This design was run with a modified .lib file in place of the original IHP SG13G2 PDK's. Gate delays, capacitances and power were changed (see the excerpt below), so these are not the results of the original IHP SG13G2. The PDK's .lef, .gds and wire RC files are unchanged.

File: config.mk
export PLATFORM = ihp-sg13g2
export DESIGN_NAME = unary_to_binary_decoder
export DESIGN_NICKNAME = d
export VERILOG_FILES = /design/src/rtl/unary_pkg.sv /design/src/rtl/unary_run_counter.sv /design/src/rtl/unary_to_binary_decoder.sv
export SDC_FILE = /design/constraint.sdc
export NUM_CORES = 1
export LEC_CHECK = 0
export BUFFER_PORTS_ARGS = -buffer_cell sg13g2_buf_2
export CAP_MARGIN = 15
export CORE_AREA = 20 20 83 86
export CTS_CLUSTER_DIAMETER = 150
export DETAILED_ROUTE_END_ITERATION = 7
export DIE_AREA = 0 0 103 106
export LIB_FILES = /design/modified/sg13g2_stdcell_typ_1p20V_25C.lib
export PLACE_DENSITY_LB_ADDON = 0.15
export SLEW_MARGIN = 20
export SYNTH_ARGS = -nofsm -noshare
export SYNTH_HDL_FRONTEND = slang
export SYNTH_SLANG_ARGS = --single-unit
File: constraint.sdc
create_clock -name clk -period 2.3 [get_ports clk]
set_clock_uncertainty 0.15 [all_clocks]
set_input_delay 0.46 -clock clk [delete_from_list [all_inputs] [get_ports clk]]
set_output_delay 0.46 -clock clk [all_outputs]
set_load 0.005 [all_outputs]
File: src/rtl/unary_pkg.sv
// rtl/unary_pkg.sv - shared types and width helpers for the unary datapath stages
package unary_pkg;

    typedef enum logic {
        IDLE  = 1'b0,
        COUNT = 1'b1
    } udec_state_t;

    localparam int UNARY_DEFAULT_BIN_BITS = 4;

    // One extra bit so a full-scale sum of two BIN_BITS operands still fits
    function automatic int cnt_bits_for(input int bin_bits);
        return bin_bits + 1;
    endfunction

endpackage

File: src/rtl/unary_run_counter.sv
// rtl/unary_run_counter.sv - run-length counter; saturates under UNARY_DEC_SATURATE_EN, wraps otherwise
module unary_run_counter #(
    parameter int CNT_BITS = 5
) (
    input  logic                clk,
    input  logic                reset_n,
    input  logic                clr_i,
    input  logic                inc_i,
    output logic [CNT_BITS-1:0] count_o,
    output logic                sat_hit_o
);

    logic [CNT_BITS-1:0] count_q;
    logic [CNT_BITS-1:0] count_d;

    // clr together with inc loads 1: a frame that opens on a high cycle counts it
    always_comb begin
        count_d   = count_q;
        sat_hit_o = 1'b0;
        if (clr_i) begin
            count_d = inc_i ? CNT_BITS'(1) : '0;
        end else if (inc_i) begin
`ifdef UNARY_DEC_SATURATE_EN
            if (&count_q) begin
                sat_hit_o = 1'b1;
            end else begin
                count_d = count_q + 1'b1;
            end
`else
            count_d = count_q + 1'b1;
`endif
        end
    end

    always_ff @(posedge clk or negedge reset_n) begin
        if (!reset_n) begin
            count_q <= '0;
        end else begin
            count_q <= count_d;
        end
    end

    assign count_o = count_q;

endmodule

File: src/rtl/unary_to_binary_decoder.sv
// rtl/unary_to_binary_decoder.sv - unary run to binary count with valid/ready result and sticky flags
// Optional counter saturation: UNARY_DEC_SATURATE_EN
module unary_to_binary_decoder
    import unary_pkg::*;
#(
    parameter int BIN_BITS = UNARY_DEFAULT_BIN_BITS,
    parameter int CNT_BITS = cnt_bits_for(BIN_BITS)
) (
    input  logic                clk,
    input  logic                reset_n,
    input  logic                start,
    input  logic                in,
    output logic [CNT_BITS-1:0] out_data,
    output logic                out_valid,
    input  logic                out_ready,
    output logic                proto_err,
    output logic                overrun,
    input  logic                clear_err
);

    udec_state_t         state_q, state_d;
    logic [CNT_BITS-1:0] out_data_q, out_data_d;
    logic                out_valid_q, out_valid_d;
    logic                proto_err_q, proto_err_d;
    logic                overrun_q, overrun_d;

    logic                cnt_clr;
    logic                cnt_inc;
    logic [CNT_BITS-1:0] count;
    logic                sat_hit;
    logic                close;
    logic [CNT_BITS-1:0] result;
    logic                proto_set;
    logic                drop;

    unary_run_counter #(
        .CNT_BITS (CNT_BITS)
    ) u_run_counter (
        .clk       (clk),
        .reset_n   (reset_n),
        .clr_i     (cnt_clr),
        .inc_i     (cnt_inc),
        .count_o   (count),
        .sat_hit_o (sat_hit)
    );

    // A start while counting aborts the frame and reopens it exactly as from IDLE
    always_comb begin
        state_d   = state_q;
        cnt_clr   = 1'b0;
        cnt_inc   = 1'b0;
        close     = 1'b0;
        result    = '0;
        proto_set = 1'b0;
        case (state_q)
            IDLE: begin
                if (start) begin
                    cnt_clr = 1'b1;
                    if (in) begin
                        cnt_inc = 1'b1;
                        state_d = COUNT;
                    end else begin
                        close = 1'b1;
                    end
                end else if (in) begin
                    proto_set = 1'b1;
                end
            end
            COUNT: begin
                if (start) begin
                    proto_set = 1'b1;
                    cnt_clr   = 1'b1;
                    if (in) begin
                        cnt_inc = 1'b1;
                    end else begin
                        close   = 1'b1;
                        state_d = IDLE;
                    end
                end else if (in) begin
                    cnt_inc = 1'b1;
                end else begin
                    close   = 1'b1;
                    result  = count;
                    cnt_clr = 1'b1;
                    state_d = IDLE;
                end
            end
            default: state_d = IDLE;
        endcase
    end

    // A same-cycle accept frees the register, so a closing frame can replace it
    always_comb begin
        out_data_d  = out_data_q;
        out_valid_d = out_valid_q;
        drop        = 1'b0;
        if (close) begin
            if (!out_valid_q || out_ready) begin
                out_data_d  = result;
                out_valid_d = 1'b1;
            end else begin
                drop = 1'b1;
            end
        end else if (out_valid_q && out_ready) begin
            out_valid_d = 1'b0;
        end
        proto_err_d = proto_set | (proto_err_q & ~clear_err);
        overrun_d   = drop | sat_hit | (overrun_q & ~clear_err);
    end

    always_ff @(posedge clk or negedge reset_n) begin
        if (!reset_n) begin
            state_q     <= IDLE;
            out_data_q  <= '0;
            out_valid_q <= 1'b0;
            proto_err_q <= 1'b0;
            overrun_q   <= 1'b0;
        end else begin
            state_q     <= state_d;
            out_data_q  <= out_data_d;
            out_valid_q <= out_valid_d;
            proto_err_q <= proto_err_d;
            overrun_q   <= overrun_d;
        end
    end

    assign out_data  = out_data_q;
    assign out_valid = out_valid_q;
    assign proto_err = proto_err_q;
    assign overrun   = overrun_q;

endmodule

File: ihp-sg13g2_excerpts/config.mk
# Some lines of ihp-sg13g2/config.mk
# A value set with ?= is a default, which the design's own settings replace.
export DONT_USE_CELLS += \
sg13g2_lgcp_1 \
sg13g2_sighold \
sg13g2_slgcp_1 \
sg13g2_dfrbp_2
export MIN_ROUTING_LAYER    ?= Metal2
export MAX_ROUTING_LAYER    ?= Metal5
File: ihp-sg13g2_excerpts/tech.lef
# Some lines of ihp-sg13g2/lef/sg13g2_tech.lef
LAYER Metal2
  TYPE ROUTING ;
  DIRECTION VERTICAL ;
  PITCH 0.48 ;
  WIDTH 0.20 ;
END Metal2
LAYER Metal3
  TYPE ROUTING ;
  DIRECTION HORIZONTAL ;
  PITCH 0.42 ;
  WIDTH 0.20 ;
END Metal3
LAYER Metal4
  TYPE ROUTING ;
  DIRECTION VERTICAL ;
  PITCH 0.48 ;
  WIDTH 0.20 ;
END Metal4
LAYER Metal5
  TYPE ROUTING ;
  DIRECTION HORIZONTAL ;
  PITCH 0.42 ;
  WIDTH 0.20 ;
END Metal5
# Some lines of ihp-sg13g2/lef/sg13g2_stdcell.lef
SITE CoreSite
  CLASS CORE ;
  SIZE 0.48 BY 3.78 ;
END CoreSite
File: ihp-sg13g2_excerpts/setRC.tcl
# Some lines of ihp-sg13g2/setRC.tcl
# kohm/um and pF/um, for estimates until the routed wires are extracted.
set_layer_rc -layer Metal2 -resistance 2.53519E-03 -capacitance 1.69121E-04
set_layer_rc -layer Metal3 -resistance 1.54329E-03 -capacitance 1.82832E-04
set_layer_rc -layer Metal4 -resistance 6.31424E-04 -capacitance 1.66454E-04
set_layer_rc -layer Metal5 -resistance 6.84051E-04 -capacitance 8.57431E-05
set_wire_rc -signal -resistance 2.07259E-03 -capacitance 1.73072E-04
set_wire_rc -clock -resistance 2.48603E-03 -capacitance 1.44812E-04
File: ihp-sg13g2_excerpts/modified/cells.lib
/* modified .lib (not the original values) */
/* An excerpt, not the whole library; the values are the modified ones that the flow read. It holds,
   for a selection of cell families, the type with the most total area after synthesis of the first
   run. It also covers part of the worst setup path after synthesis of the first run. Delay tables
   are given for some arcs of that path, cut to the rows and columns near its slews and loads. Where
   several tables fit an arc's edges, the slowest sets its delay; tables that set no delay on this
   path are left out. The other tables are samples, cut to their first index points. Other cells,
   attributes and tables are omitted. */
/* /design/modified/sg13g2_stdcell_typ_1p20V_25C.lib (modified) */
library (sg13g2_stdcell_typ_1p20V_25C) {
  delay_model : table_lookup;
  capacitive_load_unit (1,pf);
  leakage_power_unit : "1pW";
  time_unit : "1ns";
  voltage_unit : "1V";
  input_threshold_pct_fall : 50;
  input_threshold_pct_rise : 50;
  nom_voltage : 1.2;
  output_threshold_pct_fall : 50;
  output_threshold_pct_rise : 50;
  slew_lower_threshold_pct_fall : 20;
  slew_lower_threshold_pct_rise : 20;
  slew_upper_threshold_pct_fall : 80;
  slew_upper_threshold_pct_rise : 80;
  power_lut_template (POWER_7x7ds1) {
    variable_1 : input_transition_time;
    variable_2 : total_output_net_capacitance;
  }
  lu_table_template (TIMING_DELAY_7x7ds1) {
    variable_1 : input_net_transition;
    variable_2 : total_output_net_capacitance;
  }
  power_lut_template (passive_POWER_7x1ds1) {
    variable_1 : input_transition_time;
  }
  cell (sg13g2_a21oi_1) {
    area : 9.072;
    cell_leakage_power : 151.11;
    pin (Y) {
      direction : "output";
      function : "!((A1*A2)+B1)";
      timing () {
        related_pin : "A1";
        timing_sense : negative_unate;
        timing_type : combinational;
        cell_rise (TIMING_DELAY_7x7ds1) {
          index_1 ("0.0186, 0.0966, 0.174");
          index_2 ("0.001, 0.0234, 0.039");
          values ( \
            "0.0562922, 0.214444, 0.322483", \
            "0.0871774, 0.253394, 0.361943", \
            "0.104084, 0.286142, 0.396072" \
          );
        }
      }
    }
    pin (A1) {
      direction : "input";
      capacitance : 0.00310434;
    }
    pin (A2) {
      direction : "input";
      capacitance : 0.00314097;
    }
    pin (B1) {
      direction : "input";
      capacitance : 0.00296464;
    }
  }
  cell (sg13g2_and2_1) {
    area : 9.072;
    cell_leakage_power : 251.826;
    pin (X) {
      direction : "output";
      function : "(A*B)";
      timing () {
        related_pin : "A";
        timing_sense : positive_unate;
        timing_type : combinational;
        cell_rise (TIMING_DELAY_7x7ds1) {
          index_1 ("0.0186, 0.0966");
          index_2 ("0.001, 0.0234");
          values ( \
            "0.115358, 0.235043", \
            "0.171368, 0.292746" \
          );
        }
      }
    }
    pin (A) {
      direction : "input";
      capacitance : 0.00312735;
    }
    pin (B) {
      direction : "input";
      capacitance : 0.00311943;
    }
  }
  cell (sg13g2_buf_16) {
    area : 45.36;
    cell_leakage_power : 3214.1;
    pin (X) {
      direction : "output";
      function : "A";
      timing () {
        related_pin : "A";
        timing_sense : positive_unate;
        timing_type : combinational;
        cell_rise (TIMING_DELAY_7x7ds1) {
          index_1 ("0.0966, 0.174");
          index_2 ("0.001, 0.3744");
          values ( \
            "0.102035, 0.183966", \
            "0.128648, 0.212777" \
          );
        }
      }
    }
    pin (A) {
      direction : "input";
      capacitance : 0.0196074;
    }
  }
  cell (sg13g2_dfrbpq_1) {
    area : 48.9888;
    cell_leakage_power : 964.875;
    pin (Q) {
      direction : "output";
      function : "IQ";
      timing () {
        related_pin : "CLK";
        timing_sense : non_unate;
        timing_type : rising_edge;
        cell_rise (TIMING_DELAY_7x7ds1) {
          index_1 ("0.0186, 0.0966");
          index_2 ("0.001, 0.0234");
          values ( \
            "0.282925, 0.401016", \
            "0.350928, 0.470061" \
          );
        }
      }
    }
    pin (CLK) {
      direction : "input";
      capacitance : 0.00357289;
      internal_power () {
        rise_power (passive_POWER_7x1ds1) {
          index_1 ("0.0186, 0.0966, 0.174");
          values ( \
            "0.0118201, 0.0114067, 0.011435" \
          );
        }
      }
    }
    pin (D) {
      direction : "input";
      capacitance : 0.00183131;
    }
    pin (RESET_B) {
      direction : "input";
      capacitance : 0.00656179;
    }
    ff (IQ,IQN) {
      clear : "RESET_B'";
      clocked_on : "CLK";
      next_state : "D";
    }
  }
  cell (sg13g2_inv_1) {
    area : 5.4432;
    cell_leakage_power : 83.1642;
    pin (Y) {
      direction : "output";
      function : "!(A)";
      timing () {
        related_pin : "A";
        timing_sense : negative_unate;
        timing_type : combinational;
        cell_rise (TIMING_DELAY_7x7ds1) {
          index_1 ("0.0186, 0.0966");
          index_2 ("0.001, 0.0234");
          values ( \
            "0.0236494, 0.0976314", \
            "0.0458084, 0.146486" \
          );
        }
      }
    }
    pin (A) {
      direction : "input";
      capacitance : 0.00430117;
    }
  }
  cell (sg13g2_mux2_1) {
    area : 18.144;
    cell_leakage_power : 576.433;
    pin (X) {
      direction : "output";
      function : "(!S*A0)+(S*A1)";
      timing () {
        related_pin : "S";
        timing_sense : negative_unate;
        timing_type : combinational;
        when : "(A0 * !A1)";
        cell_fall (TIMING_DELAY_7x7ds1) {
          index_1 ("0.3294, 0.6408");
          index_2 ("0.001, 0.0234, 0.039");
          values ( \
            "0.255111, 0.33033, 0.37171", \
            "0.305995, 0.381241, 0.422729" \
          );
        }
      }
      internal_power () {
        related_pin : "S";
        rise_power (POWER_7x7ds1) {
          index_1 ("0.0186, 0.0966");
          index_2 ("0.001, 0.0234, 0.039");
          values ( \
            "0.00626297, 0.00652559, 0.00654456", \
            "0.00619995, 0.00644924, 0.00648954" \
          );
        }
      }
    }
    pin (A0) {
      direction : "input";
      capacitance : 0.00291958;
    }
    pin (A1) {
      direction : "input";
      capacitance : 0.00302884;
    }
    pin (S) {
      direction : "input";
      capacitance : 0.00530283;
    }
  }
  cell (sg13g2_nand2b_1) {
    area : 9.072;
    cell_leakage_power : 199.358;
    pin (Y) {
      direction : "output";
      function : "!(!A_N*B)";
      timing () {
        related_pin : "A_N";
        timing_sense : positive_unate;
        timing_type : combinational;
        cell_rise (TIMING_DELAY_7x7ds1) {
          index_1 ("0.0186, 0.0966");
          index_2 ("0.001, 0.0234");
          values ( \
            "0.056778, 0.128144", \
            "0.0931308, 0.165119" \
          );
        }
      }
    }
    pin (A_N) {
      direction : "input";
      capacitance : 0.00233187;
    }
    pin (B) {
      direction : "input";
      capacitance : 0.00314638;
    }
  }
  cell (sg13g2_nor2_2) {
    area : 10.8864;
    pin (Y) {
      direction : "output";
      function : "!(A+B)";
      timing () {
        related_pin : "A";
        timing_sense : negative_unate;
        timing_type : combinational;
        cell_fall (TIMING_DELAY_7x7ds1) {
          index_1 ("0.0186, 0.0966");
          index_2 ("0.0234, 0.039");
          values ( \
            "0.0970603, 0.130626", \
            "0.175655, 0.217148" \
          );
        }
      }
    }
    pin (A) {
      direction : "input";
      capacitance : 0.00812465;
    }
    pin (B) {
      direction : "input";
      capacitance : 0.00784605;
    }
  }
  cell (sg13g2_nor3_1) {
    area : 9.072;
    cell_leakage_power : 220.595;
    pin (Y) {
      direction : "output";
      function : "!(A+B+C)";
      internal_power () {
        related_pin : "C";
        rise_power (POWER_7x7ds1) {
          index_1 ("0.0186, 0.0966, 0.174");
          index_2 ("0.001, 0.0234, 0.039");
          values ( \
            "0.0030713, 0.00340914, 0.00340249", \
            "0.00293173, 0.00318733, 0.00320292", \
            "0.00305349, 0.00312967, 0.00314587" \
          );
        }
      }
    }
    pin (A) {
      direction : "input";
      capacitance : 0.00421537;
    }
    pin (B) {
      direction : "input";
      capacitance : 0.00423116;
    }
    pin (C) {
      direction : "input";
      capacitance : 0.00405826;
    }
  }
  cell (sg13g2_nor3_2) {
    area : 16.3296;
    pin (Y) {
      direction : "output";
      function : "!(A+B+C)";
      timing () {
        related_pin : "B";
        timing_sense : negative_unate;
        timing_type : combinational;
        cell_rise (TIMING_DELAY_7x7ds1) {
          index_1 ("0.0186, 0.0966, 0.174, 0.3294");
          index_2 ("0.001, 0.0468, 0.078");
          values ( \
            "0.123572, 0.514544, 0.776692", \
            "0.170455, 0.570112, 0.833295", \
            "0.198268, 0.620129, 0.883814", \
            "0.23267, 0.715631, 0.985768" \
          );
        }
      }
    }
    pin (A) {
      direction : "input";
      capacitance : 0.00806357;
    }
    pin (B) {
      direction : "input";
      capacitance : 0.00805252;
    }
    pin (C) {
      direction : "input";
      capacitance : 0.00780059;
    }
  }
  cell (sg13g2_o21ai_1) {
    area : 9.072;
    cell_leakage_power : 291.272;
    pin (Y) {
      direction : "output";
      function : "!((A1+A2)*B1)";
      timing () {
        related_pin : "A1";
        timing_sense : negative_unate;
        timing_type : combinational;
        cell_rise (TIMING_DELAY_7x7ds1) {
          index_1 ("0.0186, 0.0966");
          index_2 ("0.001, 0.0234, 0.039");
          values ( \
            "0.098257, 0.328732, 0.486546", \
            "0.140162, 0.376367, 0.534598" \
          );
        }
      }
    }
    pin (A1) {
      direction : "input";
      capacitance : 0.00428187;
    }
    pin (A2) {
      direction : "input";
      capacitance : 0.00424256;
    }
    pin (B1) {
      direction : "input";
      capacitance : 0.00407623;
    }
  }
  cell (sg13g2_or4_1) {
    area : 14.5152;
    cell_leakage_power : 273.04;
    pin (X) {
      direction : "output";
      function : "(A+B+C+D)";
      timing () {
        related_pin : "A";
        timing_sense : positive_unate;
        timing_type : combinational;
        cell_rise (TIMING_DELAY_7x7ds1) {
          index_1 ("0.0186, 0.0966");
          index_2 ("0.001, 0.0234, 0.039");
          values ( \
            "0.0911925, 0.185208, 0.244858", \
            "0.149351, 0.243159, 0.302829" \
          );
        }
      }
    }
    pin (A) {
      direction : "input";
      capacitance : 0.00367475;
    }
    pin (B) {
      direction : "input";
      capacitance : 0.00354595;
    }
    pin (C) {
      direction : "input";
      capacitance : 0.00349943;
    }
    pin (D) {
      direction : "input";
      capacitance : 0.00338285;
    }
  }
}
The following results are with the modified .lib, not the original.
== Word-level counts from Yosys, hierarchy flattened ==
Cells that the tools add are included.

* $add $sub $neg: 1
* Eq/ne operators: 1
* Multiplexer cells: 22
* Bitwise logic cells: 6
* Reductions and logical operators: 7

{| class="wikitable"
|+ Operators with widths
! operator !! count
|-
| 2-to-1 mux 5 bit || 5
|-
| 2-to-1 mux 1 bit || 13
|-
| case mux 1 bit (2 select lines) || 4
|-
| adder 5 x 1 -> 5 bit, second input constant || 1
|-
| AND reduction 2 bit || 2
|-
| nonzero test 2 bit || 2
|-
| bitwise AND 1 bit || 2
|-
| inequality test 2 x 1 -> 1 bit, second input constant || 1
|-
| NOT 1 bit || 2
|-
| bitwise OR 1 bit || 2
|-
| logical AND 1 bit || 1
|-
| logical NOT 1 bit || 1
|-
| logical OR 1 bit || 1
|}

* Flip-flop bits (word level): 14
* Input port bits: 6
* Output and inout port bits: 8

== Logic depth before layout (Yosys ltp) ==
Gate-level depths: netlist of the first run.

* Word-level depth: 5
* Mapped depth: 4
* Gate-level depth less buffers: 3

== Cells and area by module ==
Synthesis of the first run repeated with hierarchy kept, for this count alone.

* Cell total of the unflattened synthesis: 62
* Area, all modules: 1166.6 um^2

{| class="wikitable"
|+ By module, submodules not included
! module !! instances !! cells an instance !! area each (um^2)
|-
| unary_to_binary_decoder || 1 || 39 || 743.9
|-
| unary_run_counter || 1 || 23 || 422.8
|}

== Worst setup path after synthesis of the first run ==
No wires, ideal clock.

* Path kind: register -> register
* Start: register state_q
* End: register out_data_q[0] (netlist: out_data[0])
* Setup time: 225 ps
* Arrival: 1307 ps
* Slack: 618 ps
* Stages on the path, launching flop included: 5
* Path buffers: 1
* Clock period less this slack: 1682 ps
* Path through: dfrbpq_1 > buf_16 > nor2_2 > nor3_2 > mux2_1

* Cells in the longest elaborated chain, start to end: 3

{| class="wikitable"
|+ RTL lines
! element !! line !! source
|-
| from (decl) || unary_to_binary_decoder.sv:21 || <nowiki>udec_state_t state_q, state_d;</nowiki>
|-
| from (signal assigned) || unary_to_binary_decoder.sv:119 || <nowiki>state_q <= state_d;</nowiki>
|-
| NOT 1 bit || n/a ||
|-
| case mux 1 bit (2 select lines) || unary_to_binary_decoder.sv:55 || <nowiki>case (state_q)</nowiki>
|-
| AND reduction 2 bit (no line) || n/a ||
|-
| to (signal assigned) || unary_to_binary_decoder.sv:120 || <nowiki>out_data_q <= out_data_d;</nowiki>
|-
| to (decl) || unary_to_binary_decoder.sv:22 || <nowiki>logic [CNT_BITS-1:0] out_data_q, out_data_d;</nowiki>
|}

Parallel ways exist; a longest one is shown, timed or not.
A chain may end at the register's enable or synchronous reset.

== Worst setup path after layout of the first run ==
* Start: register state_q
* End: register u_run_counter.count_q[4] (netlist: u_run_counter.count_o[4])

* Cells in the longest elaborated chain, start to end: 3

{| class="wikitable"
|+ RTL lines
! element !! line !! source
|-
| NOT 1 bit || n/a ||
|-
| case mux 1 bit (2 select lines) || unary_to_binary_decoder.sv:55 ||
|-
| 2-to-1 mux 5 bit or nonzero test 2 bit (tied branches) || n/a ||
|-
| to (signal assigned) || unary_run_counter.sv:39 || <nowiki>count_q <= count_d;</nowiki>
|-
| to (decl) || unary_run_counter.sv:13 || <nowiki>logic [CNT_BITS-1:0] count_q;</nowiki>
|}

Parallel ways exist; a longest one is shown, timed or not.

== Use of the excerpt's cells after synthesis of the first run ==
{| class="wikitable"
|+ Cells by type
! cell type !! count !! area (um^2)
|-
| dfrbpq_1 || 14 || 685.8
|-
| mux2_1 || 6 || 108.9
|-
| nor3_1 || 8 || 72.6
|-
| buf_16 || 1 || 45.4
|-
| inv_1 || 8 || 43.5
|-
| nand2b_1 || 4 || 36.3
|-
| o21ai_1 || 4 || 36.3
|-
| a21oi_1 || 3 || 27.2
|-
| nor3_2 || 1 || 16.3
|-
| or4_1 || 1 || 14.5
|-
| nor2_2 || 1 || 10.9
|-
| and2_1 || 1 || 9.1
|-
| other types (11) || 16 || 156.0
|-
| all cells || 68 || 1262.7
|}

== Worst setup path after synthesis of the first run, arc by arc ==
No wires, ideal clock.

* Path kind: register -> register
* Clock arrival at the launching flip-flop: 0.0000 ns

{| class="wikitable"
|+ Arc by arc
! cell type !! timing arc !! transitions !! slew at the input (ns) !! fanout !! load capacitance (pF) !! cell delay (ns)
|-
| dfrbpq_1 || CLK->Q || rise->rise || 0.0000 || 1 || 0.0199 || 0.3663
|-
| buf_16 || A->X || rise->rise || 0.1626 || 9 || 0.0358 || 0.1326
|-
| nor2_2 || A->Y || rise->fall || 0.0324 || 8 || 0.0330 || 0.1324
|-
| nor3_2 || B->Y || fall->rise || 0.1196 || 5 || 0.0268 || 0.4072
|-
| mux2_1 || S->X || rise->fall || 0.3924 || 1 || 0.0018 || 0.2682
|}

* Arrival: 1.3067 ns
* Required time: 1.9246 ns
* Slack: 0.6179 ns

The following results are with the modified .lib, not the original.
==> impl_metrics.toml, run 1 <==
[status]
outcome = "finished, final reports clean"

[route]
ant_nets = 0
drtIter0Drc = 35
wl_um = 2010
via_per_inst = 5.93
wl_per_cell_um = 23.3
drc_errors = 0
vias = 510
drtPass1Iterations = 4

[sta]
finalHoldViolations = 0
tightest_slew_ns = 0.429
fmaxAchievable_mhz = 602
rsz0062_at_grt = "false"
drv_slew = 0
setup_tns_ns = 0
fin_crit_sh_pct = 72.3
max-slew-margin-rel_pct = 82.9
period_minus_slack_ns = 1.66
drv_fanout = 0
setup_viol_count_final = 0

[cts]
cts_buffer_depth = 2
clkLatencyLatePin_ns = 0.20
cts.hold.buffers_added = 0
root_buffer = "buf_2"
htreeDepth = 1
postCtsSetupBuffers = 0
clk_pin_slew_worst_paths_ns = 0.10
cts_resized = 0
tritoncts = "done"
cts_sinks = 14
cts_inserted_buffers = 3

[synth]
synth_seq_area_share_pct = 54.3
synth_compound_area_share_pct = 8.90
synth_top_area_cell = "dfrbpq_1"
netlist_area_um2 = 1260
ys.flop_type = "dfrbpq_1"
synthXorXnorAreaFrac_pct = 0
synth_simple_gate_area_share_pct = 20.5
ys_top_cells_by_area = "dfrbpq_1, mux2_1, nor3_1"
avgSynthCellArea_um2 = 18.6
ys_types = 23
synth_comb_area_leader = "simple AND/OR/NAND/NOR gates"
synth_nets = 74
yosys-top-cells-count = "dfrbpq_1, inv_1, nor3_1"
yosysWarnings = 1
ys_ff_latch = 14
synth.area.mux_share_pct = 8.62
yosysTopAreaCellShare_pct = 54.3
yosysMostFrequentCell = "dfrbpq_1"
syn_inst = 68

[grt]
grt_pass1_vias = 487
grt_overflow = 0
grt_usage_pct = 2.71
antenna_found_initial = 0
grt_max_degree = 9
grt_pass1_wl_um = 3080

[floorplanning]
tap_cells = 0
fp.coreArea_um2 = 3770
die_w_um = 103
start_util_pct = 33.5
die_area_um2 = 10900
die_y_um = 106
io_pins = 14
rows = 16

[critical_path]
arrival_ns = 1.53
critPathCaptureType = "flip-flop"
regToRegSetupSlack_ns = 0.64
crit_path_max_fanout = 7
crit_type = "reg -> reg"
cp-start-kind = "flip-flop"
required_ns = 2.17

[hold_path]
hold_path_class = "in -> reg"

[finish]
utilization_pct = 36.7
layout-drive-gt1-share_pct = 22.1
nets = 94
num_antenna_cells = 0
area_delta_synth_final_pct = 9.63

[power]
power.leakage_nw = 281
p_per_area_nw_per_um2 = 354
vdd_drop_max_mv = 1.31

[placed_design]
portBuffers = 13
dp_hpwl_um = 1600
gp_congestion = 0.453

[job]
cap_violations = 0
-- logic make-up (layout without fill, tap and decap cells) --
kind of cell    Yosys count  after routing
flops                    14             14
mux                       6              6
simple gates             27             27
compound gates           11             11
buf+inv                  10             28
-- power by group --
| group | internal [mW] | total (mW) | switching (mW) |
|---|---|---|---|
| Sequential | 0.358 | 0.363 | 0.00524 |
| Clock | 0.0324 | 0.0884 | 0.0558 |
| Combinational | 0.0165 | 0.0390 | 0.0224 |
-- worst paths after layout --
| kind | from | end | cells past startpoint |
|---|---|---|---|
| worst max-delay path | state_q | u_run_counter.count_o[4] | 4 |
| worst min-delay path | start | u_run_counter.count_o[2] | 2 |
| worst max register to register | state_q | u_run_counter.count_o[4] | 4 |
| worst min register to register | out_data[2] | out_data[2] | 1 |
| max in group asynchronous | reset_n | u_run_counter.count_o[4] | 2 |
| min in group asynchronous | reset_n | u_run_counter.count_o[1] | 1 |
-- metrics by stage --
| stage | setup slack [ns] | cell area (µm²) | total power [mW] | hold WS, ns | std cells |
|---|---|---|---|---|---|
| 2_1_floorplan | 0.618 | 1260 | 0.398 | 0.336 | 68 |
| 3_3_place_gp | 0.416 | 1360 | 0.412 | 0.353 | 83 |
| 3_5_place_dp | 0.417 | 1360 | 0.412 | 0.358 | 83 |
| 4_1_cts | 0.610 | 1380 | 0.494 | 0.307 | 86 |
| 5_1_grt | 0.516 | 1380 | 0.505 | 0.301 | 86 |
| 6_report | 0.638 | 1380 | 0.490 | 0.313 | 86 |
-- layout make-up --
cell class | instances | area (µm²)
repair buffers | 17 | 147
clock buffers | 3 | 27.2
inverters | 8 | 43.5
fillers | 241 | 2390
multi-input cells | 44 | 481
flip-flops and latches | 14 | 686
-- worst max-delay path, cell delays in order, from the launching register on --
cell and delay [ns]:
dfrbpq_1 0.41, nor2_2 0.14, buf_1 0.17, nor3_1 0.35, mux2_1 0.26
-- cells in the final DEF, fill, tap and decap left out, types with 2 or more instances in the layout --
cell / synthesis / routed
o21ai_1: 4 / 4
nor2b_1: 2 / 2
a22oi_1: 2 / 2
mux2_1: 6 / 6
dfrbpq_1: 14 / 14
nand2_1: 4 / 4
inv_1: 8 / 8
a21oi_1: 3 / 3
buf_1: 1 / 4
nor3_1: 8 / 8
buf_2: 0 / 16
nand2b_1: 4 / 4
-- sequential cells by signal (all words and copies together) (netlist names) --
register / count
state_q: 1
overrun: 1
out_data: 5
out_valid: 1
u_run_counter.count_o: 5
proto_err: 1
-- per-layer routing --
layer   GRT usage [%]  wire, µm
Metal5              0         0
Metal4              0        32
Metal3           4.08       850
Metal2           7.22      1120
Note: power is estimated with default switching activity, not from simulation.
==> run 2: changes to the inputs <==
--- a/config.mk
+++ b/config.mk
@@ -5,6 +5,7 @@
 export SDC_FILE = /design/constraint.sdc
 export NUM_CORES = 1
 export LEC_CHECK = 0
+export ABC_AREA = 1
 export BUFFER_PORTS_ARGS = -buffer_cell sg13g2_buf_2
 export CAP_MARGIN = 15
 export CORE_AREA = 20 20 83 86
==> constraint.sdc (replaced) <==
create_clock -name clk -period 1.6 [get_ports clk]
set_clock_uncertainty 0.15 [all_clocks]
set_input_delay 0.32 -clock clk [delete_from_list [all_inputs] [get_ports clk]]
set_output_delay 0.32 -clock clk [all_outputs]
set_load 0.005 [all_outputs]
The following results are with the modified .lib, not the original.
==> impl_metrics.toml, run 2 <==
[status]
outcome = "finished, final reports clean"

[cts]
cts_sinks = 14
clkLatencyLatePin_ns = 0.20
root_buffer = "buf_2"
htreeDepth = 1
tritoncts = "done"
clk_pin_slew_worst_paths_ns = 0.10
cts_inserted_buffers = 3
cts_buffer_depth = 2

[critical_path]
critPathCaptureType = "flip-flop"
crit_path_max_fanout = 7
startpoint = "state_q"
rr_startpoint = "state_q"
cp-endpoint = "out_data[0]"
cp-start-kind = "flip-flop"
r2r_end = "out_data[0]"
r2r_cells = 8
arrival_ns = 1.29
crit_type = "reg -> reg"
required_ns = 1.46
regToRegSetupSlack_ns = 0.17

[job]
cap_violations = 0

[route]
dr_wl_metal4_um = 0
wl_per_cell_um = 20.9
wl_um = 2010
via_per_inst = 5.45
drtPass1Iterations = 2
drtIter0Drc = 41
ant_nets = 0
vias = 523
drc_errors = 0
drt-metal2-wl_um = 1140
wl_metal3_um = 870

[power]
p_comb_share_pct = 7.8
internal-power_uw = 586
p_per_area_nw_per_um2 = 515
vdd_drop_max_mv = 2.97
pwr-share-seq_pct = 74.4
power.leakage_nw = 273
p_total_uw = 707
switchingPower_uw = 121
p_sw_share_pct = 17.1
clock_power_share_pct = 17.9

[grt]
antenna_found_initial = 0
grt_pass1_vias = 577
grt_pass1_wl_um = 3560
grt_usage_pct = 3.03
grt_max_degree = 9
grt_overflow = 0

[sta]
setup_viol_count_final = 0
fin_crit_sh_pct = 89.5
finalHoldViolations = 0
fin_ws_ns = 0.169
period_minus_slack_ns = 1.43
drv_fanout = 0
rsz0062_at_grt = "false"
setup_tns_ns = 0
fmaxAchievable_mhz = 699
drv_slew = 0
tightest_slew_ns = 0.237
max-slew-margin-rel_pct = 90.6

[hold_path]
hold_path_class = "in -> reg"

[synth]
syn_inst = 77
yosysWarnings = 1
yosys-top-cells-count = "nand2_1, dfrbpq_1, inv_1"
synth_seq_area_share_pct = 57.1
netlist_area_um2 = 1200
ys.flop_type = "dfrbpq_1"
avgSynthCellArea_um2 = 15.6
synth_top_area_cell = "dfrbpq_1"
synth_nets = 83
ys_ff_latch = 14
ys_top_cells_by_area = "dfrbpq_1, nand2_1, nand4_1"
yosysTopAreaCellShare_pct = 57.1
ys_types = 14
yosysMostFrequentCell = "nand2_1"

[finish]
layout-drive-gt1-share_pct = 25.0
layout_common_cells = "nand2_1, buf_2, dfrbpq_1"
nets = 104
area_delta_synth_final_pct = 14.2
num_antenna_cells = 0
fillers = 265
utilization_pct = 36.3
mostFrequentLayoutCell = "nand2_1"

[placed_design]
dp_slack_ns = 0.0718
portBuffers = 13
dp_hpwl_um = 1600
gp_congestion = 0.482

[floorplanning]
die_area_um2 = 10900
io_pins = 14
rows = 16
tap_cells = 0
die_y_um = 106
start_util_pct = 31.8
fp.coreArea_um2 = 3770
die_w_um = 103
run 2: cell types whose count changed in the layout (fill, tap and decap cells not counted), sizes merged, moves of 3 or more:
cell	delta
nand4	+8
inv	+4
nor3	-9
mux2	-6
nand3	+3
nand2	+21
run 2: timing repair:
action,CTS,global route
setup buffers,0,1
endpoints found under the setup margin,0,7
hold buffers,0,0
hold endpoints to repair,0,0
resized for setup,0,0
run 2: logic make-up after synthesis:
logic type,share of synthesized area [%]
simple gates,32.6
flops,57.1
buf+inv,6.50
compound gates,3.78
run 2: layer usage:
layer / up-vias / GRT usage, % / part of all wire, %
Metal4: 0 / 0 / 0
Metal3: 0 / 4.58 / 43
Metal1: 297 / - / -
Metal2: 226 / 8.09 / 57
Metal5: - / 0 / 0
run 2: power by group through the flow:
stage / Combinational (mW) / Sequential, mW / Clock, mW
4_1_cts: 0.0548 / 0.525 / 0.133
3_5_place_dp: 0.0545 / 0.540 / 0
6_report: 0.0549 / 0.526 / 0.126
2_1_floorplan: 0.0259 / 0.539 / 0
3_3_place_gp: 0.0544 / 0.539 / 0
5_1_grt: 0.0643 / 0.526 / 0.144
run 2: how the worst min path moves through the flow:
stage | depth (start not counted) | start | end | slack (ns)
after global placement | 2 | out_data[4] | out_data[4] | 0.34
final | 2 | clear_err | overrun | 0.17
after CTS | 2 | clear_err | overrun | 0.16
after global routing | 2 | clear_err | overrun | 0.18
after detailed placement | 2 | out_data[3] | out_data[3] | 0.33
after floorplan | 1 | clear_err | overrun | 0.31
run 2: final cells by class:
type | instances | area, µm² | area share, %
inverter | 12 | 78.0 | 5.69
clock buffer | 3 | 27.2 | 1.98
multi-input combinational | 51 | 437 | 31.9
timing repair buffer | 16 | 143 | 10.4
sequential | 14 | 686 | 50.0
run 2: stage by stage:
stage,area [µm²],std cells,hold slack [ns]
6_report,1370,96,0.169
5_1_grt,1370,96,0.178
4_1_cts,1360,95,0.159
3_5_place_dp,1340,92,0.330
3_3_place_gp,1340,92,0.339
2_1_floorplan,1200,77,0.314
run 2: critical path, stage by stage, from the launching register on:
cell and delay [ns]:
dfrbpq_1 0.41, inv_2 0.06, nand2_2 0.08, inv_4 0.05
nor2_2 0.11, buf_2 0.15, nand2_2 0.11, nand2_1 0.06
nand2_1 0.06
